`src/rtl/exu_bju_pkg.sv`:
```
// Shared types and constants for the EXU branch/jump unit.
// BJU_PRED_CHECK_EN adds prediction fields to the queued entry.
package exu_bju_pkg;

  localparam int BJU_XLEN   = 64;
  localparam int BJU_IID_W  = 4;
  localparam int BJU_PREG_W = 6;

  localparam logic [6:0] OP_JAL    = 7'b1101111;
  localparam logic [6:0] OP_JALR   = 7'b1100111;
  localparam logic [6:0] OP_BRANCH = 7'b1100011;

  localparam logic [2:0] F3_JALR = 3'b000;
  localparam logic [2:0] F3_BEQ  = 3'b000;
  localparam logic [2:0] F3_BNE  = 3'b001;
  localparam logic [2:0] F3_BLT  = 3'b100;
  localparam logic [2:0] F3_BGE  = 3'b101;
  localparam logic [2:0] F3_BLTU = 3'b110;
  localparam logic [2:0] F3_BGEU = 3'b111;

  typedef struct packed {
    logic [BJU_IID_W-1:0]  iid;
    logic [6:0]            opcode;
    logic [2:0]            funct3;
    logic                  rvc;
    logic [BJU_XLEN-1:0]   pc;
    logic [BJU_XLEN-1:0]   src1;
    logic [BJU_XLEN-1:0]   src2;
    logic [BJU_XLEN-1:0]   imm;
    logic                  pdst_vld;
    logic [BJU_PREG_W-1:0] pdst;
`ifdef BJU_PRED_CHECK_EN
    logic                  pred_taken;
    logic [BJU_XLEN-1:0]   pred_target;
`endif
  } bju_entry_t;

endpackage

```
`src/rtl/exu_bju_fifo.sv`:
```
// DEPTH-entry circular queue of branch/jump entries.
// Non-power-of-two depths wrap explicitly.
module exu_bju_fifo
  import exu_bju_pkg::*;
#(
  parameter int DEPTH = 4
) (
  input  logic                       clk,
  input  logic                       rst,
  input  logic                       clear,
  input  logic                       push,
  input  bju_entry_t                 push_data,
  input  logic                       pop,
  output bju_entry_t                 head,
  output logic [$clog2(DEPTH+1)-1:0] count
);

  localparam int PW = (DEPTH > 1) ? $clog2(DEPTH) : 1;

  bju_entry_t    mem [DEPTH];
  logic [PW-1:0] rd_ptr;
  logic [PW-1:0] wr_ptr;

  function automatic logic [PW-1:0] nxt(input logic [PW-1:0] p);
    return (p == PW'(DEPTH - 1)) ? '0 : p + 1'b1;
  endfunction

  always_ff @(posedge clk or posedge rst) begin
    if (rst) begin
      rd_ptr <= '0;
      wr_ptr <= '0;
      count  <= '0;
    end else if (clear) begin
      rd_ptr <= '0;
      wr_ptr <= '0;
      count  <= '0;
    end else begin
      if (push) wr_ptr <= nxt(wr_ptr);
      if (pop)  rd_ptr <= nxt(rd_ptr);
      if (push && !pop)
        count <= count + 1'b1;
      else if (pop && !push)
        count <= count - 1'b1;
    end
  end

  always_ff @(posedge clk) begin
    if (push) mem[wr_ptr] <= push_data;
  end

  assign head = mem[rd_ptr];

endmodule

```
`src/rtl/exu_bju_pipe.sv`:
```
// Buffered two-stage branch/jump unit: queue -> E1 resolve -> E2 report.
// BJU_PRED_CHECK_EN: redirect only on misprediction instead of every taken op.
module exu_bju_pipe
  import exu_bju_pkg::*;
#(
  parameter int XLEN   = BJU_XLEN,
  parameter int IID_W  = BJU_IID_W,
  parameter int PREG_W = BJU_PREG_W,
  parameter int DEPTH  = 4
) (
  input  logic              clk,
  input  logic              rst_clk,
  input  logic              rtu_global_flush,
  input  logic              idu_exu_bju_vld,
  output logic              idu_exu_bju_rdy,
  input  logic [IID_W-1:0]  idu_exu_bju_iid,
  input  logic [6:0]        idu_exu_bju_opcode,
  input  logic [2:0]        idu_exu_bju_funct3,
  input  logic              idu_exu_bju_rvc,
  input  logic [XLEN-1:0]   idu_exu_bju_pc,
  input  logic [XLEN-1:0]   idu_exu_bju_psrc1_value,
  input  logic [XLEN-1:0]   idu_exu_bju_psrc2_value,
  input  logic [XLEN-1:0]   idu_exu_bju_imm,
  input  logic              idu_exu_bju_pdst_vld,
  input  logic [PREG_W-1:0] idu_exu_bju_pdst,
`ifdef BJU_PRED_CHECK_EN
  input  logic              idu_exu_bju_pred_taken,
  input  logic [XLEN-1:0]   idu_exu_bju_pred_target,
`endif
  output logic              exu_rtu_rob_bju_complete,
  output logic [IID_W-1:0]  exu_rtu_rob_bju_iid,
  output logic              exu_idu_rf_bju_wb_vld,
  output logic [PREG_W-1:0] exu_idu_rf_bju_wb_preg,
  output logic [XLEN-1:0]   exu_idu_rf_bju_wb_data,
  input  logic              exu_idu_rf_bju_wb_rdy,
  output logic              exu_idu_rf_bju_pcjump_vld,
  output logic [XLEN-1:0]   exu_idu_rf_bju_pcjump_addr
);

  localparam int CW = $clog2(DEPTH + 1);

  bju_entry_t    in_ent;
  bju_entry_t    head;
  bju_entry_t    e1;
  logic [CW-1:0] count;
  logic          e1_vld;
  logic          e2_vld;
  logic          e2_wb;
  logic          e2_pj;
  logic [IID_W-1:0]  e2_iid;
  logic [PREG_W-1:0] e2_pdst;
  logic [XLEN-1:0]   e2_link;
  logic [XLEN-1:0]   e2_addr;

  logic fire, fire_redirect, kill;
  logic e2_free, e1_free, accept;
  logic q_empty, thru, push, pop, load_e1;

  always_comb begin
    in_ent          = '0;
    in_ent.iid      = idu_exu_bju_iid;
    in_ent.opcode   = idu_exu_bju_opcode;
    in_ent.funct3   = idu_exu_bju_funct3;
    in_ent.rvc      = idu_exu_bju_rvc;
    in_ent.pc       = idu_exu_bju_pc;
    in_ent.src1     = idu_exu_bju_psrc1_value;
    in_ent.src2     = idu_exu_bju_psrc2_value;
    in_ent.imm      = idu_exu_bju_imm;
    in_ent.pdst_vld = idu_exu_bju_pdst_vld;
    in_ent.pdst     = idu_exu_bju_pdst;
`ifdef BJU_PRED_CHECK_EN
    in_ent.pred_taken  = idu_exu_bju_pred_taken;
    in_ent.pred_target = idu_exu_bju_pred_target;
`endif
  end

  assign fire = e2_vld & (~e2_wb | exu_idu_rf_bju_wb_rdy)
              & ~rtu_global_flush;
  assign fire_redirect = fire & e2_pj;
  assign kill    = rtu_global_flush | fire_redirect;
  assign e2_free = ~e2_vld | fire;
  assign e1_free = ~e1_vld | e2_free;

  assign idu_exu_bju_rdy = (count < CW'(DEPTH))
                         & ~fire_redirect & ~rtu_global_flush;
  assign accept  = idu_exu_bju_vld & idu_exu_bju_rdy;
  assign q_empty = (count == '0);
  // Bypass the queue when nothing older is waiting for E1.
  assign thru    = accept & q_empty & e1_free;
  assign push    = accept & ~thru;
  assign pop     = ~q_empty & e1_free & ~kill;
  assign load_e1 = thru | pop;

  exu_bju_fifo #(
    .DEPTH (DEPTH)
  ) u_fifo (
    .clk       (clk),
    .rst       (rst_clk),
    .clear     (kill),
    .push      (push),
    .push_data (in_ent),
    .pop       (pop),
    .head      (head),
    .count     (count)
  );

  always_ff @(posedge clk or posedge rst_clk) begin
    if (rst_clk)
      e1_vld <= 1'b0;
    else if (kill)
      e1_vld <= 1'b0;
    else if (load_e1)
      e1_vld <= 1'b1;
    else if (e2_free)
      e1_vld <= 1'b0;
  end

  always_ff @(posedge clk) begin
    if (load_e1) e1 <= thru ? in_ent : head;
  end

  logic is_jal, is_jalr, is_br, lt, cond, taken, wb;
  logic pj;
  logic [XLEN-1:0] link, target, addr;
`ifdef BJU_PRED_CHECK_EN
  logic [XLEN-1:0] actual_next;
`endif

  always_comb begin
    is_jal  = (e1.opcode == OP_JAL);
    is_jalr = (e1.opcode == OP_JALR) & (e1.funct3 == F3_JALR);
    is_br   = (e1.opcode == OP_BRANCH);
    lt      = e1.funct3[1] ? (e1.src1 < e1.src2)
                           : ($signed(e1.src1) < $signed(e1.src2));
    cond    = (e1.funct3[2] ? lt : (e1.src1 == e1.src2)) ^ e1.funct3[0];
    taken   = is_jal | is_jalr | (is_br & cond);
    link    = e1.pc + (e1.rvc ? XLEN'(2) : XLEN'(4));
    target  = is_jalr ? ((e1.src1 + e1.imm) & ~XLEN'(1))
                      : (e1.pc + e1.imm);
    wb      = (is_jal | is_jalr) & e1.pdst_vld;
`ifdef BJU_PRED_CHECK_EN
    actual_next = taken ? target : link;
    pj   = (is_jal | is_jalr | is_br)
         & ((taken != e1.pred_taken)
         | (taken & (target != e1.pred_target)));
    addr = actual_next;
`else
    pj   = taken;
    addr = target;
`endif
  end

  always_ff @(posedge clk or posedge rst_clk) begin
    if (rst_clk)
      e2_vld <= 1'b0;
    else if (rtu_global_flush)
      e2_vld <= 1'b0;
    else if (e2_free)
      e2_vld <= e1_vld & ~fire_redirect;
  end

  always_ff @(posedge clk) begin
    if (e2_free && e1_vld) begin
      e2_iid  <= e1.iid;
      e2_wb   <= wb;
      e2_pj   <= pj;
      e2_pdst <= e1.pdst;
      e2_link <= link;
      e2_addr <= addr;
    end
  end

  assign exu_rtu_rob_bju_complete   = fire;
  assign exu_rtu_rob_bju_iid        = fire ? e2_iid : '0;
  assign exu_idu_rf_bju_wb_vld      = fire & e2_wb;
  assign exu_idu_rf_bju_wb_preg     = exu_idu_rf_bju_wb_vld ? e2_pdst : '0;
  assign exu_idu_rf_bju_wb_data     = exu_idu_rf_bju_wb_vld ? e2_link : '0;
  assign exu_idu_rf_bju_pcjump_vld  = fire_redirect;
  assign exu_idu_rf_bju_pcjump_addr = fire_redirect ? e2_addr : '0;

endmodule
```
`config.mk`:
```
export PLATFORM = ihp-sg13g2
export DESIGN_NAME = exu_bju_pipe
export DESIGN_NICKNAME = d
export VERILOG_FILES = /design/src/rtl/exu_bju_pkg.sv /design/src/rtl/exu_bju_fifo.sv /design/src/rtl/exu_bju_pipe.sv
export SDC_FILE = /design/constraint.sdc
export NUM_CORES = 2
export LEC_CHECK = 0
export ABC_AREA = 0
export BUFFER_PORTS_ARGS = -buffer_cell sg13g2_buf_2
export CAP_MARGIN = 10
export CELL_PAD_IN_SITES_DETAIL_PLACEMENT = 1
export CELL_PAD_IN_SITES_GLOBAL_PLACEMENT = 1
export CORE_UTILIZATION = 50
export DETAILED_ROUTE_END_ITERATION = 16
export GPL_ROUTABILITY_DRIVEN = 0
export PLACE_DENSITY = 0.9
export SETUP_SLACK_MARGIN = 0.5
export SLEW_MARGIN = 25
export SYNTH_ARGS = -nofsm -noshare
export SYNTH_HDL_FRONTEND = slang
export SYNTH_SLANG_ARGS = --single-unit
```
`constraint.sdc`:
```
create_clock -name clk -period 4.8 [get_ports clk]
set_clock_uncertainty 0.1 [all_clocks]
set_input_delay 0.48 -clock clk [delete_from_list [all_inputs] [get_ports clk]]
set_output_delay 0.48 -clock clk [all_outputs]
set_load 0.1 [all_outputs]
```
# Word-level counts from Yosys, hierarchy flattened
# Memory sizes are Yosys's and may differ from the RTL's.
# Cells that the tools add are included.
[word_totals] reg_bits=427 mem_bits_rw=1112 inputBits=283 out_inout_bits=142 elab_cells=108 memories=1
[op_classes] n_addsub=7 order_cmp=3 eq_ne=6 muxes=25 n_bitwise=32 n_reduce_logical=12
[mem_list] name="u_fifo.mem" words=4 word_bits=278 read_ports=1 rd_clocked_by_memory_dff=0 wr=1 line="exu_bju_fifo.sv:20" source="bju_entry_t mem [DEPTH];"
[op_table] op="$mux 278" count=1
[op_table] op="$mux 64" count=3
[op_table] op="$add 64x64->64" count=2
[op_table] op="$lt 64x64->1" count=2
[op_table] op="$add 64x3->64" count=1
[op_table] op="$eq 64x64->1" count=1
[op_table] op="$eq 7x7->1 const B" count=3
[op_table] op="$and 1x1->1" count=16
[op_table] op="$mux 2" count=6
[op_table] op="$mux 3" count=4
[op_table] op="$mux 1" count=9
[op_table] op="$not 1->1" count=8
[op_table] op="$or 1x1->1" count=7
[op_table] op="$logic_not 3->1" count=2
[op_table] op="$mux 6" count=1
[op_table] op="$reduce_bool 2->1" count=3
[op_table] op="$reduce_bool 3->1" count=2
[op_table] op="$add 2x1->2 const B" count=2
[op_table] op="$eq 2x2->1 const B" count=2
[op_table] op="$mux 4" count=1
[op_table] op="$add 3x1->3 const B" count=1
[op_table] op="$logic_and 1x1->1" count=3
[op_table] op="$lt 3x3->1 const B" count=1
[op_table] op="$sub 3x1->3 const B" count=1
[op_table] op="2 further kinds" count=3

# Longest topological paths before layout
[depth] depth_word=18 depth_mapped=28 ltp_nobuf=19

# Modules after synthesis
# From an unflattened synthesis, not the netlist that was laid out.
[unflattened] hier_cells=6858 hier_area_um2=147144.7
[by_module_without_submodules] module="exu_bju_fifo" instances=1 cells_per_inst=2738 area_per_inst_um2=92443.6 seq_area_each_um2=54818.5
[by_module_without_submodules] module="exu_bju_pipe" instances=1 cells_per_inst=4120 area_per_inst_um2=54701.1 seq_area_each_um2=20575.3

# Worst setup path before layout
# Ideal clock, no wire load.
[synth_timing] kind="reg-to-reg" from="reg e1[200] (netlist name)" to="reg e2_link[63]" t_arrival_ns=3.843 required_time_ns=4.572 path_slack_ns=0.728 path_stages_with_launch=29 path_buffers=9 cell_sequence="dfrbpq_1 buf_8 nand2b_2 buf_8 nand4_1 nor4_2 and4_1 and4_2 and4_1 buf_8 and4_1 and4_1 buf_8 and4_2 and4_1 buf_8 and4_1 buf_8 and4_2 nand3_1 buf_4 nor3_2 and4_1 buf_8 and4_1 buf_8 nand3_1 xor2_1 o21ai_1"
[synth_via] elab_chain_len=1
[synth_rtl] item="start, declared" line="exu_bju_pipe.sv:44" source="bju_entry_t e1;"
[synth_rtl] item="start signal, assigned" line="exu_bju_pipe.sv:119" source="if (load_e1) e1 <= thru ? in_ent : head;"
[synth_rtl] item="$add 64x3->64" line="exu_bju_pipe.sv:137" source="link = e1.pc + (e1.rvc ? XLEN'(2) : XLEN'(4));"
[synth_rtl] item="end signal, assigned" line="exu_bju_pipe.sv:168" source="e2_link <= link;"
[synth_rtl] item="end, declared" line="exu_bju_pipe.sv:52" source="logic [XLEN-1:0] e2_link;"
# Every way passes these cells.
# A chain may end at the register's enable or synchronous reset.

# Worst setup path after layout
# Same ends and word-level chain as after synthesis.

==> impl_metrics.ini <==
[timing]
tightest_slew_ns = 0.990
min_period_over_period = 0.863
max_freq_ghz = 0.241
setup_viol = 0
fin_crit_ns = 4.14
slew_viol_final = 0
fin_ws_ns = 0.658
rsz0062_at_grt = false
hold_viol = 0
drv_fanout = 1
relSlewSlack = 0.605

[synthesis]
synthTopCellsByArea = dfrbpq_1, mux2_1, mux4_1
syn_area_per_cell_um2 = 20.4
syn_inst = 7008
ys_seq_area_frac = 0.528
yosysTopAreaCell = dfrbpq_1
synth.top_cell.area_share = 0.528
synth_flop_cell = dfrbpq_1
synth_seq_cells = 1539
synth_cell_types = 35
synth_area_um2 = 143000
synth.most_common_cell = dfrbpq_1
synth_common_cells = dfrbpq_1, mux2_1, buf_1
synth_warnings = 1

[placement]
dp.cells = 8661
io_buffer_count = 424
dpl.hpwl_um = 267000
post-place-ws_ns = -0.0386

[critical_path]
path_cells = nand2b_2 -> nand4_1 -> buf_4 -> nor4_2 -> buf_2 -> and4_2 -> and4_2 -> and4_2 -> and4_1 -> and4_1 -> and4_2 -> and4_2 -> and4_2 -> and4_2 -> nand3_1 -> buf_4 -> nor3_2 -> and4_2 -> and4_1 -> nand3_1 -> xor2_1 -> o21ai_1
crit_family = simple AND/OR/NAND/NOR gates
crit_fanout = 8
worstPathRequired_ns = 5.01
crit_path_start_kind = register
crit_buf_inv = 3
critPathSlowestCell = and4_2
cp.arrival_ns = 4.35
cpMostUsedCell = and4_2
path_class = reg -> reg
max_stage_delay_ns = 0.28
crit_path_end_kind = register

[layout]
area_delta_synth_final_pct = 17.0
fin_cells = 8950
drive_gt1_frac = 0.0815
fin_util = 0.587
nNetsFinal = 9231

[global_routing]
grt_pass1_vias = 61300
grt_max_degree = 17
antenna_found_initial = 25
globalRouteOverflowTotal = 0
grt_pass1_wl_um = 513000
grt_use_total = 0.136

[routing]
num_vias = 58400
wire_per_inst_um = 39.5
viasPerCell = 6.53
drt_iter0_markers = 3892
drc = 0
routed_wl_um = 354000
dr.pass1.iters = 5
ant_nets = 0

[flow_run]
drv_cap = 0

[floorplan]
core-area_um2 = 284000
pin_count = 425
die_w_um = 569
die-area_um2 = 324000
chipHeight_um = 569
num_tap_cells = 0
rows = 141
initial_core_util = 0.502

[power_and_ir_drop]
peakVddDrop_mv = 8.37
p_clk_frac = 0.327
p_sw_mw = 6.87
switching_share = 0.197
cellLeakagePower_nw = 7500
power_frac_seq = 0.565
p_int_mw = 28.0
comb_power_share = 0.108
p_per_area_nw_per_um2 = 209

[worst_hold_path]
min_path_type = in -> reg

[cts]
cts_tree = built
cts-root-buf = buf_16
cts_buffer_depth = 4
cts_buffers = 242
h-tree-depth = 5
clk_pin_slew_ns = 0.03
cts_sinks = 1539
insertion_delay_ns = 0.45

[outcome]
violations = fanout limit
status = finished with violations
-- kinds of logic after synthesis --
| group | after synthesis | synth area share |
|---|---|---|
| xor+xnor | 339 | 0.0345 |
| flops | 1539 | 0.528 |
| simple gates | 1724 | 0.0991 |
| compound gates | 921 | 0.0656 |
| mux | 1406 | 0.218 |
| buf+inv | 1078 | 0.0551 |
| other cells | 1 | 0.0000508 |
-- what timing repair did --
action,CTS,global route
setup buffers,6,10
hold buffers,27,0
gates resized for setup,2,4
setup endpoints to repair,6,9
pin swaps,4,5
endpoints found under the hold margin,49,0
-- per-layer routing --
layer | wire (µm) | up-vias | share of wire | track usage
Metal3 | 148000 | 1799 | 0.42 | 0.206
Metal1 | - | 28100 | - | -
Metal4 | 16400 | 39 | 0.046 | 0.00772
Metal5 | 260 | - | 0.00074 | 0
Metal2 | 189000 | 28500 | 0.53 | 0.343
-- area by class of cell --
type,instances,area [µm²]
antenna,2,10.9
clock buffer,244,11100
fill,17100,117000
inverter,126,686
multi-input combinational,4390,59500
sequential,1539,75400
tie,1530,11100
timing repair buffer,1119,9300
-- layout by cell type, fill, tap and decap left out, drive strengths merged, types with 24 or more instances in the layout --
master and count:
and2 204, inv 126, and4 27, tiehi 1530, nand3 68, xnor2 235, nor2 238, a21o 56
nor4 53, nand2b 42, mux4 279, a221oi 45, dfrbpq 1539, or2 35, nor3 75, o21ai 322
nor2b 53, a21oi 181, nand4 24, dlygate4sd3 27, mux2 1127, nand2 859, a22oi 317, buf 1336
xor2 104
-- worst paths after layout --
| check | start | endpoint | slack [ns] | cells after the start |
|---|---|---|---|---|
| max in group asynchronous | rst_clk | u_fifo.rd_ptr[1] | 4.11 | 3 |
| min | idu_exu_bju_psrc1_value[27] | u_fifo.mem[2][162] | 0.16 | 2 |
| max reg2reg | e1[200] | e2_link[63] | 0.66 | 22 |
| min in group asynchronous | rst_clk | u_fifo.count[2] | 0.17 | 2 |
| max | e1[200] | e2_link[63] | 0.66 | 22 |
| min reg2reg | e2_addr[27] | e2_addr[27] | 0.18 | 2 |
-- power by group through the flow --
| stage | Sequential, mW | Clock, mW | Combinational, mW |
|---|---|---|---|
| after floorplan | 19.3 | 0 | 2.99 |
| after global placement | 19.7 | 0 | 3.41 |
| after detailed placement | 19.8 | 0 | 3.58 |
| after CTS | 19.7 | 11.4 | 3.68 |
| after global routing | 19.8 | 11.8 | 4.11 |
| final | 19.7 | 11.4 | 3.77 |
-- through the flow --
stage / cell area, µm² / setup TNS (ns) / total power, mW / hold WS, ns
6_report: 167000 / 0 / 34.9 / 0.161
3_3_place_gp: 155000 / -0.00152 / 23.1 / 0.171
2_1_floorplan: 154000 / 0 / 22.3 / 0.158
3_5_place_dp: 155000 / -0.0386 / 23.4 / 0.176
5_1_grt: 167000 / 0 / 35.8 / 0.00421
4_1_cts: 167000 / 0 / 34.8 / 0.000422
-- flip-flops by register name (all words and copies together), names as in the netlist --
register and flops:
e1 278, e1_vld 1, e2_addr 64, e2_iid 4, e2_link 64, e2_pdst 6, e2_pj 1, e2_vld 1
e2_wb 1, u_fifo.count 3, u_fifo.mem 1112, u_fifo.rd_ptr 2, u_fifo.wr_ptr 2
Note: power is estimated with default switching activity, not from simulation.
